File: src/rtl/cpu_seq_pkg.sv
// Shared types and default constants for the CPU run sequencer.
// Default parameter values used by cpu_run_sequencer and run_timer.
package cpu_seq_pkg;

   typedef enum logic [2:0] {
      IDLE,
      SETTLE,
      START,
      WAIT,
      REPORT
   } seqState_t;

   localparam int DEF_CNT_W         = 16;
   localparam int DEF_TIMEOUT       = 1000;
   localparam int DEF_SETTLE_CYCLES = 2;

endpackage

File: src/rtl/cpu_run_sequencer_run_timer.sv
// Shared up-counter used for both the SETTLE countdown and the WAIT cycle count.
// hit flags the last cycle of the selected window (count == limit - 1).
module run_timer
   import cpu_seq_pkg::*;
#(
   parameter int CNT_W      = DEF_CNT_W,
   parameter int SETTLE_LIM = DEF_SETTLE_CYCLES,
   parameter int WAIT_LIM   = DEF_TIMEOUT
) (
   input  logic             clk,
   input  logic             rst,
   input  logic             clr,
   input  logic             en,
   input  logic             useWait,
   output logic [CNT_W-1:0] count,
   output logic             hit
);

   localparam logic [CNT_W-1:0] SETTLE_LAST = CNT_W'(SETTLE_LIM - 1);
   localparam logic [CNT_W-1:0] WAIT_LAST   = CNT_W'(WAIT_LIM - 1);

   // NOTE: sequential state is assigned with <= so every flop samples the pre-edge values.
   always_ff @(posedge clk or posedge rst) begin
      if (rst) begin
         count <= '0;
      end else if (clr) begin
         count <= '0;
      end else if (en) begin
         count <= count + CNT_W'(1);
      end
   end

   assign hit = useWait ? (count == WAIT_LAST) : (count == SETTLE_LAST);

endmodule

File: src/rtl/cpu_run_sequencer.sv
// Host-side run controller: releases the CPU from reset, pulses start, times
// the run until done or timeout, and reports cycles/timed_out/runs to the host.
module cpu_run_sequencer
   import cpu_seq_pkg::*;
#(
   parameter int CNT_W         = DEF_CNT_W,
   parameter int TIMEOUT       = DEF_TIMEOUT,
   parameter int SETTLE_CYCLES = DEF_SETTLE_CYCLES
) (
   input  logic             clk,
   input  logic             rst,
   input  logic             req,
   input  logic             abort,
   output logic             ack,
   output logic             busy,
   output logic             cpu_rst,
   output logic             cpu_start,
   input  logic             cpu_done,
   output logic             result_valid,
   output logic             timed_out,
   output logic [CNT_W-1:0] cycles,
   output logic [7:0]       runs
);

   seqState_t        state;
   seqState_t        nextState;
   logic             timerClr;
   logic             timerEn;
   logic             timerUseWait;
   logic             timerHit;
   logic [CNT_W-1:0] timerCount;
   logic             reportNow;

   always_ff @(posedge clk or posedge rst) begin
      if (rst) begin
         state <= IDLE;
      end else begin
         state <= nextState;
      end
   end

   // NOTE: every always_comb output gets a default first so no path can infer a latch.
   always_comb begin
      nextState = state;
      unique case (state)
         IDLE:    if (req) nextState = SETTLE;
         SETTLE: begin
            if (abort)         nextState = IDLE;
            else if (timerHit) nextState = START;
         end
         START:   nextState = abort ? IDLE : WAIT;
         WAIT: begin
            // abort outranks done; done and timeout both end the run
            if (abort)                     nextState = IDLE;
            else if (cpu_done || timerHit) nextState = REPORT;
         end
         REPORT:  nextState = IDLE;
         default: nextState = IDLE;
      endcase
   end

   assign timerClr     = (state != SETTLE) && (state != WAIT);
   assign timerEn      = !timerClr;
   assign timerUseWait = (state == WAIT);
   assign reportNow    = (state == WAIT) && (nextState == REPORT);

   run_timer #(
      .CNT_W      (CNT_W),
      .SETTLE_LIM (SETTLE_CYCLES),
      .WAIT_LIM   (TIMEOUT)
   ) uTimer (
      .clk     (clk),
      .rst     (rst),
      .clr     (timerClr),
      .en      (timerEn),
      .useWait (timerUseWait),
      .count   (timerCount),
      .hit     (timerHit)
   );

   // Outputs are decoded from nextState so they are registered yet aligned with state.
   always_ff @(posedge clk or posedge rst) begin
      if (rst) begin
         cpu_rst      <= 1'b1;
         cpu_start    <= 1'b0;
         ack          <= 1'b0;
         busy         <= 1'b0;
         result_valid <= 1'b0;
         timed_out    <= 1'b0;
         cycles       <= '0;
         runs         <= '0;
      end else begin
         cpu_rst      <= (nextState == IDLE) || (nextState == REPORT);
         cpu_start    <= (nextState == START);
         ack          <= (state == IDLE) && (nextState == SETTLE);
         busy         <= (nextState == SETTLE) || (nextState == START) || (nextState == WAIT);
         result_valid <= (nextState == REPORT);
         if (reportNow) begin
            cycles    <= timerCount + CNT_W'(1);
            timed_out <= !cpu_done;
            runs      <= runs + 8'd1;
         end
      end
   end

endmodule
File: config.mk
export PLATFORM = ihp-sg13g2
export DESIGN_NAME = cpu_run_sequencer
export DESIGN_NICKNAME = d
export VERILOG_FILES = /design/src/rtl/cpu_seq_pkg.sv /design/src/rtl/cpu_run_sequencer_run_timer.sv /design/src/rtl/cpu_run_sequencer.sv
export SDC_FILE = /design/constraint.sdc
export NUM_CORES = 1
export LEC_CHECK = 0
export BUFFER_PORTS_ARGS = -buffer_cell sg13g2_buf_2
export CAP_MARGIN = 40
export CELL_PAD_IN_SITES_DETAIL_PLACEMENT = 1
export CELL_PAD_IN_SITES_GLOBAL_PLACEMENT = 1
export CORE_ASPECT_RATIO = 0.5
export CORE_MARGIN = 20
export CORE_UTILIZATION = 42
export CTS_BUF_LIST = sg13g2_buf_4
export DETAILED_ROUTE_END_ITERATION = 6
export PLACE_DENSITY_LB_ADDON = 0.12
export SETUP_SLACK_MARGIN = 0.5
export SKIP_LAST_GASP = 1
export SLEW_MARGIN = 20
export SYNTH_ARGS = -nofsm -noshare
export SYNTH_HDL_FRONTEND = slang
export SYNTH_SLANG_ARGS = --single-unit
File: constraint.sdc
create_clock -name clk -period 1.2 [get_ports clk]
set_input_delay 0.24 -clock clk [delete_from_list [all_inputs] [get_ports clk]]
set_output_delay 0.24 -clock clk [all_outputs]
set_load 0.005 [all_outputs]
==> results of run 1 <==
## power by group through the flow
stage                     sequential [mW]  clock [mW]  combinational (mW)
final                                2.53       0.697                1.16
after global routing                 2.54       0.756                1.24
after CTS                            2.52       0.670               0.786
after detailed placement             2.54           0               0.519
after global placement               2.53           0               0.507
after floorplan                      2.52           0               0.367
## cell usage in the layout, fill, tap and decap left out, drive strengths merged, types with 6 or more instances in the layout
cell / synthesis / final
xnor2: 9 / 9
nand3: 7 / 7
inv: 7 / 14
xor2: 14 / 14
nand2b: 6 / 6
nor3: 7 / 7
buf: 9 / 150
nand4: 6 / 6
dfrbpq: 48 / 48
nor2: 28 / 28
o21ai: 19 / 19
nand2: 25 / 25
## layer usage
metal / vias up / share of wire, % / global-route usage, %
Metal5: - / 0 / 0
Metal4: 0 / 4.1 / 0
Metal3: 63 / 40 / 9.14
Metal2: 1031 / 56 / 15.4
Metal1: 1015 / - / -
## worst max-delay path, delay by kind of cell (launching register included)
kind	cells	cell delay (ps)
simple gates	4	720
flops	1	200
compound gates	1	130
buf+inv	1	110
## what timing repair did
action	in CTS	in global routing
hold buffers	0	0
gates resized for setup	58	49
pin swaps	29	23
setup buffers	42	29
endpoints found under the setup margin	77	78
## flip-flops by register name, summed over array words and instances (netlist names)
name          flops
cpu_start         1
result_valid      1
timed_out         1
ack               1
state             2
cycles           16
uTimer.count     16
cpu_rst           1
runs              8
busy              1
## path summary, 6_finish.rpt
path                       depth (start not counted)                       start                        end  slack (ps)
setup / recovery                                   6  uTimer.count[13]$_DFF_PP0_         state[1]$_DFF_PP0_         -70
hold / removal                                     2                    cpu_done      timed_out$_DFFE_PP0P_         190
setup reg to reg                                   6  uTimer.count[13]$_DFF_PP0_         state[1]$_DFF_PP0_         -70
hold reg to reg                                    2       cycles[9]$_DFFE_PP0P_      cycles[9]$_DFFE_PP0P_         310
max in group asynchronous                          4                         rst  uTimer.count[7]$_DFF_PP0_         560
min in group asynchronous                          2                         rst     cycles[10]$_DFFE_PP0P_         240
## synthesized netlist by cell type
cell | count | area, um2
nor4_1 | 4 | 43.5
buf_1 | 1 | 7.26
nand4_1 | 6 | 65.3
nand2_1 | 25 | 181
nor4_2 | 1 | 21.8
or3_1 | 1 | 12.7
or2_1 | 2 | 18.1
buf_4 | 2 | 29.0
nand2b_2 | 2 | 29.0
and3_1 | 1 | 12.7
nor3_2 | 1 | 16.3
a21oi_1 | 4 | 36.3
o21ai_1 | 19 | 172
buf_8 | 4 | 94.3
nor3_1 | 6 | 54.4
nor2_1 | 28 | 203
a22oi_1 | 2 | 21.7
nand3_1 | 7 | 63.5
nand2b_1 | 4 | 36.3
buf_2 | 2 | 18.1
xor2_1 | 14 | 203
and4_1 | 2 | 29.0
nand3b_1 | 2 | 25.4
dfrbpq_1 | 48 | 2350
inv_1 | 7 | 38.1
xnor2_1 | 9 | 131
## cell families (layout without fill, tap and decap cells)
family | Yosys count | after routing | synth area share (%)
AOI/OAI and AO/OA | 25 | 25 | 5.88
buffers and inverters | 16 | 164 | 4.77
DFF | 48 | 48 | 60.1
xor gates and xnor gates | 23 | 23 | 8.53
and+or+nand+nor | 92 | 92 | 20.8
## through the flow
step                utilization [%]  total power [mW]  setup TNS (ps)
finish                         67.6              4.39            -277
global route                   67.6              4.53           -1570
CTS                            59.5              3.97               0
floorplan                         -              2.88               0
global placement               50.6              3.04               0
detailed placement             50.6              3.06           -90.5
## cell type report
cell class / instances / area share (%)
flip-flops and latches: 48 / 40.5
clock inverters: 7 / 0.643
repair buffers: 141 / 30.0
inverters: 7 / 0.827
clock buffers: 9 / 2.21
multi-input cells: 140 / 25.8
==> metrics.log, run 1 <==
INFO  metric globalRouteOverflowTotal = 0
INFO  metric synth.distinct_cells = 26
INFO  metric io_buffers = 34
INFO  metric routed_wirelength = 11,100 um
INFO  metric cp.required = 1320 ps
INFO  metric multi_input_area = 1530 um2
INFO  metric avgRoutedWirePerCell = 31.6 um
INFO  metric critPathKind = reg2reg
INFO  metric wl_metal3 = 4420 um
INFO  metric nets_finish = 352
INFO  metric placed_cells_incl_taps = 265
INFO  metric sequentialPowerShare = 57.6%
INFO  metric fmax = 786 MHz
INFO  metric fp.coreArea = 8760 um2
INFO  metric route.layer.metal2.wl = 6260 um
INFO  metric die_area = 19,100 um2
INFO  metric n_antenna_cell = 0
INFO  metric outcome = complete, but fails checks
INFO  metric fraction_of_final_layout_cells_with_drive_strength_greater_than_1 = 39.2%
INFO  metric setup_viol_count_final = 11
INFO  metric power.switching_fraction = 23.3%
INFO  metric io_pins = 35
INFO  metric max_stage_delay = 220 ps
INFO  metric preCtsSetupSlack = -25.6 ps
INFO  metric finalWeightedCongestion = 0.485
INFO  metric layoutNonFillerInstCount = 352
INFO  metric worstMarginPinSlew = 261 ps
INFO  metric synth.net_count = 209
INFO  metric layout.filler_cells = 529
INFO  metric critPathMostFrequentCell = nor4_2
INFO  metric fp-row-count = 17
INFO  metric finalHoldViolCount = 0
INFO  metric netlist_area = 3920 um2
INFO  metric wl_metal4 = 458 um
INFO  metric grt_first_pass_wirelength = 13,000 um
INFO  metric worst_path_max_delay_cell = and4_1
INFO  metric drc = 0
INFO  metric grt_pass1_vias = 1,945
INFO  metric cts.htree.levels = 3
INFO  metric fin_area = 5920 um2
INFO  metric pin_count_of_the_biggest_net_entering_global_routing = 9
INFO  metric setup_slack = -72.7 ps
INFO  metric via_count = 2,109
INFO  metric violations = setup timing
INFO  metric final.min_clock_period = 1270 ps
INFO  metric synth.yosys.warnings = 1
INFO  metric vdd.ir_drop.worst = 0.00557 V
INFO  metric timing.max_cap.violations = 0
INFO  metric synthesis.instances = 204
INFO  metric internal-power = 3.36 mW
INFO  metric route.antenna.remaining_nets = 0
INFO  metric power.static_leakage = 189 nW
INFO  metric finalCritPeriodShare = 106%
INFO  metric hpwl = 5450 um
INFO  metric dpl_cell_area = 4430 um2
INFO  metric layout-area-overhead-vs-synth = 51.3%
INFO  metric critical_path.endpoint_type = flip-flop
INFO  metric fanout_violations = 0
INFO  metric start_util = 44.7%
INFO  metric power.share.combinational = 26.5%
INFO  metric cts-root-to-sink-buffers = 2
INFO  metric synth.yosys.seq_area_share = 60.1%
INFO  metric power.clock.fraction = 15.9%
INFO  metric worst_skew_pair.late_latency = 240 ps
INFO  metric p_per_area = 740 nW/um2
INFO  metric critPathArrivalTime = 1390 ps
INFO  metric p_sw = 1.02 mW
INFO  metric grt_setup_unrepaired = true
INFO  metric clock_buffers_created_by_tritoncts = 9
INFO  metric slew-limit-headroom = 89.6%
INFO  metric drt_iter0_markers = 155
INFO  metric synthesis.area_per_instance = 19.2 um2
INFO  metric postSynthRegisterBits = 48
INFO  metric fp.dieW = 177 um
INFO  metric hold_slack = 192 ps
INFO  metric slew_violations = 0
INFO  metric grt.total_usage = 5.95%
INFO  metric drt_pass1_iterations = 4
INFO  metric crit_fanout = 3
INFO  metric tritoncts_clock_tree = done
INFO  metric clock_sink_count = 48
INFO  metric hold_path_class = in2reg
INFO  metric n_tap_cell = 0
INFO  metric grt_antenna_before_repair = 0
INFO  metric clock_skew = 8.53 ps
INFO  metric crit_path_cell_trace = nor4_2 -> and4_1 -> buf_1 -> o21ai_1 -> nor4_2 -> nand3b_1
INFO  metric register_area = 2400 um2
INFO  metric floorplan.die.height = 108 um
INFO  metric start_kind = flip-flop
INFO  metric clock_root_cell = buf_4
INFO  metric clkSlewWorstSetupHoldPaths = 50 ps
INFO  metric vias_per_cell = 5.99
Note: power is estimated with default switching activity, not from simulation.
==> inputs of run 2 (changes only) <==
--- a/config.mk
+++ b/config.mk
@@ -7,11 +7,8 @@
 export LEC_CHECK = 0
 export BUFFER_PORTS_ARGS = -buffer_cell sg13g2_buf_2
 export CAP_MARGIN = 40
-export CELL_PAD_IN_SITES_DETAIL_PLACEMENT = 1
-export CELL_PAD_IN_SITES_GLOBAL_PLACEMENT = 1
-export CORE_ASPECT_RATIO = 0.5
 export CORE_MARGIN = 20
-export CORE_UTILIZATION = 42
+export CORE_UTILIZATION = 52
 export CTS_BUF_LIST = sg13g2_buf_4
 export DETAILED_ROUTE_END_ITERATION = 6
 export PLACE_DENSITY_LB_ADDON = 0.12
==> metrics.log, run 2 (same netlist as run 1, synthesis figures left out) <==
INFO  metric timing.max_cap.violations = 0 (unchanged)
INFO  metric globalRouteOverflowTotal = 0 (unchanged)
INFO  metric grt_first_pass_wirelength = 11,600 um (was 13,000 um)
INFO  metric preCtsSetupSlack = -5.05 ps (was -25.6 ps)
INFO  metric route.antenna.remaining_nets = 0 (unchanged)
INFO  metric p_per_area = 760 nW/um2 (was 740 nW/um2)
INFO  metric cp.required = 1320 ps (about the same)
INFO  metric start_kind = flip-flop (unchanged)
INFO  metric crit_fanout = 5 (was 3)
INFO  metric outcome = finished, final reports clean (was complete, but fails checks)
INFO  metric routed_wirelength = 7500 um (was 11,100 um)
INFO  metric hpwl = 4710 um (was 5450 um)
INFO  metric holdBufCountCts = 0 (unchanged)
INFO  metric drt_iter0_markers = 82 (was 155)
INFO  metric pin_count_of_the_biggest_net_entering_global_routing = 9 (unchanged)
INFO  metric finalCritPeriodShare = 95.2% (was 106%)
INFO  metric power.static_leakage = 158 nW (was 189 nW)
INFO  metric fp-row-count = 22 (was 17)
INFO  metric fp.dieW = 127 um (was 177 um)
INFO  metric clock_root_cell = buf_4 (unchanged)
INFO  metric slew-limit-headroom = 90.1% (was 89.6%)
INFO  metric start_util = 54.5% (was 44.7%)
INFO  metric tritoncts_clock_tree = done (unchanged)
INFO  metric finalHoldViolCount = 0 (unchanged)
INFO  metric grt_antenna_before_repair = 0 (unchanged)
INFO  metric io_buffers = 34 (unchanged)
INFO  metric worst_skew_pair.late_latency = 240 ps (about the same)
INFO  metric drt_pass1_iterations = 4 (unchanged)
INFO  metric vias_per_cell = 5.40 (was 5.99)
INFO  metric n_antenna_cell = 0 (unchanged)
INFO  metric layout-area-overhead-vs-synth = 37.1% (was 51.3%)
INFO  metric fmax = 875 MHz (was 786 MHz)
INFO  metric clock_buffers_created_by_tritoncts = 9 (unchanged)
INFO  metric via_count = 1,793 (was 2,109)
INFO  metric min_from = abort (was cpu_done)
INFO  metric fanout_violations = 0 (unchanged)
INFO  metric fp.coreArea = 7190 um2 (was 8760 um2)
INFO  metric die_area = 16,100 um2 (was 19,100 um2)
INFO  metric layout.filler_cells = 294 (was 529)
INFO  metric critPathArrivalTime = 1260 ps (was 1390 ps)
INFO  metric io_pins = 35 (unchanged)
INFO  metric vdd.ir_drop.worst = 0.00406 V (was 0.00557 V)
INFO  metric clock_sink_count = 48 (unchanged)
INFO  metric worstMarginPinSlew = 248 ps (was 261 ps)
INFO  metric drc = 0 (unchanged)
INFO  metric crit_path_cell_trace = nand4_1 -> buf_2 -> buf_1 -> nor3_2 -> o21ai_1 -> nor4_2 -> nand3b_1 (was nor4_2 -> and4_1 -> buf_1 -> o21ai_1 -> nor4_2 -> nand3b_1)
INFO  metric setup_viol_count_final = 0 (was 11)
INFO  metric cts-root-to-sink-buffers = 2 (unchanged)
INFO  metric critPathKind = reg2reg (unchanged)
INFO  metric clock_skew = 6.45 ps (was 8.53 ps)
INFO  metric nets_finish = 335 (was 352)
INFO  metric most_frequent_cells_in_the_layout = buf_1 (57), buf_2 (50), dfrbpq_2 (27) (was buf_1 (73), buf_2 (39), dfrbpq_2 (26))
INFO  metric grt_pass1_vias = 1,868 (was 1,945)
INFO  metric multi_input_area = 1510 um2 (was 1530 um2)
INFO  metric critical_path.endpoint_type = flip-flop (unchanged)
INFO  metric max_stage_delay = 230 ps (was 220 ps)
INFO  metric cts.htree.levels = 3 (unchanged)
INFO  metric slew_violations = 0 (unchanged)
INFO  metric layout.core_utilization = 74.7% (was 67.6%)
INFO  metric setup_slack = 57.1 ps (was -72.7 ps)
INFO  metric final_common_cell = buf_1 (unchanged)
INFO  metric fraction_of_final_layout_cells_with_drive_strength_greater_than_1 = 39.8% (was 39.2%)
INFO  metric r2r_start = uTimer.count[8]$_DFF_PP0_ (was uTimer.count[13]$_DFF_PP0_)
INFO  metric grt_setup_unrepaired = true (unchanged)
INFO  metric finalWeightedCongestion = 0.473 (was 0.485)
INFO  metric clkSlewWorstSetupHoldPaths = 50 ps (about the same)
INFO  metric register_area = 2400 um2 (about the same)
INFO  metric worst_path_max_delay_cell = dfrbpq_2 (was and4_1)
INFO  metric grt.total_usage = 6.57% (was 5.95%)
INFO  metric crit_start = uTimer.count[8]$_DFF_PP0_ (was uTimer.count[13]$_DFF_PP0_)
INFO  metric floorplan.die.height = 127 um (was 108 um)
INFO  metric final.min_clock_period = 1140 ps (was 1270 ps)
INFO  metric hold_path_class = in2reg (unchanged)
INFO  metric n_tap_cell = 0 (unchanged)
INFO  metric largest_registers = cycles: 16 flops, uTimer.count: 16 flops, runs: 8 flops (unchanged)
INFO  metric avgRoutedWirePerCell = 22.6 um (was 31.6 um)
==> run 2: changes by cell type in the layout (fill, tap and decap cells not counted), moves of 2 or more <==
cell / before / now
nand2_1: 17 / 20
buf_2: 39 / 50
buf_4: 10 / 12
inv_1: 12 / 10
buf_1: 73 / 57
nand2_2: 8 / 5
buf_8: 18 / 13
nor2_2: 10 / 8
nor2_1: 18 / 20
buf_16: 10 / 1
==> run 2: metal layers <==
layer,global-route usage [%],vias to the layer above,routed length (um)
Metal1,-,979,-
Metal2,18.9,784,4570
Metal4,0,2,114
Metal5,0,-,1
Metal3,8.72,28,2820
==> run 2: critical path: cells and delay by family (launching register included) <==
family / cells / cell delay, ps
compound gates: 1 / 150
buf+inv: 2 / 190
flops: 1 / 230
simple gates: 4 / 450
==> run 2: stage by stage <==
step           power (mW)  instances  TNS [ps]  cell area [um2]  hold slack, ps
6_report             4.08        332         0             5370             177
5_1_grt              4.25        332     -25.4             5370             160
4_1_cts              3.97        317         0             5140             155
3_5_place_dp         3.04        254     -5.05             4340             259
3_3_place_gp         3.02        254         0             4340             259
2_1_floorplan        2.88        204         0             3970             256
==> run 2: layout make-up <==
type | instances | share of cell area [%]
clock buffers | 9 | 2.43
clock inverters | 4 | 0.406
inverters | 7 | 0.811
multi-input cells | 140 | 28.1
flip-flops and latches | 48 | 44.7
repair buffers | 124 | 23.5
==> run 2: power by group <==
group	total (mW)	internal, mW	switching (mW)
logic	0.939	0.522	0.417
registers	2.50	2.43	0.0732
clock network	0.639	0.286	0.353
==> run 2: worst paths after layout <==
| kind | cells after the start | slack, ps | to |
|---|---|---|---|
| worst max register to register | 7 | 60 | state[1]$_DFF_PP0_ |
| worst max-delay path | 7 | 60 | state[1]$_DFF_PP0_ |
| worst min-delay path | 2 | 180 | cpu_start$_DFF_PP0_ |
| worst min register to register | 1 | 280 | runs[7]$_DFFE_PP0P_ |
| min in group asynchronous | 2 | 210 | cycles[6]$_DFFE_PP0P_ |
| max in group asynchronous | 4 | 630 | cycles[12]$_DFFE_PP0P_ |
==> run 2: repair_timing <==
item	CTS	global route
gates resized for setup	54	22
pin swaps	31	16
endpoints found under the setup margin	76	78
setup buffers	50	15
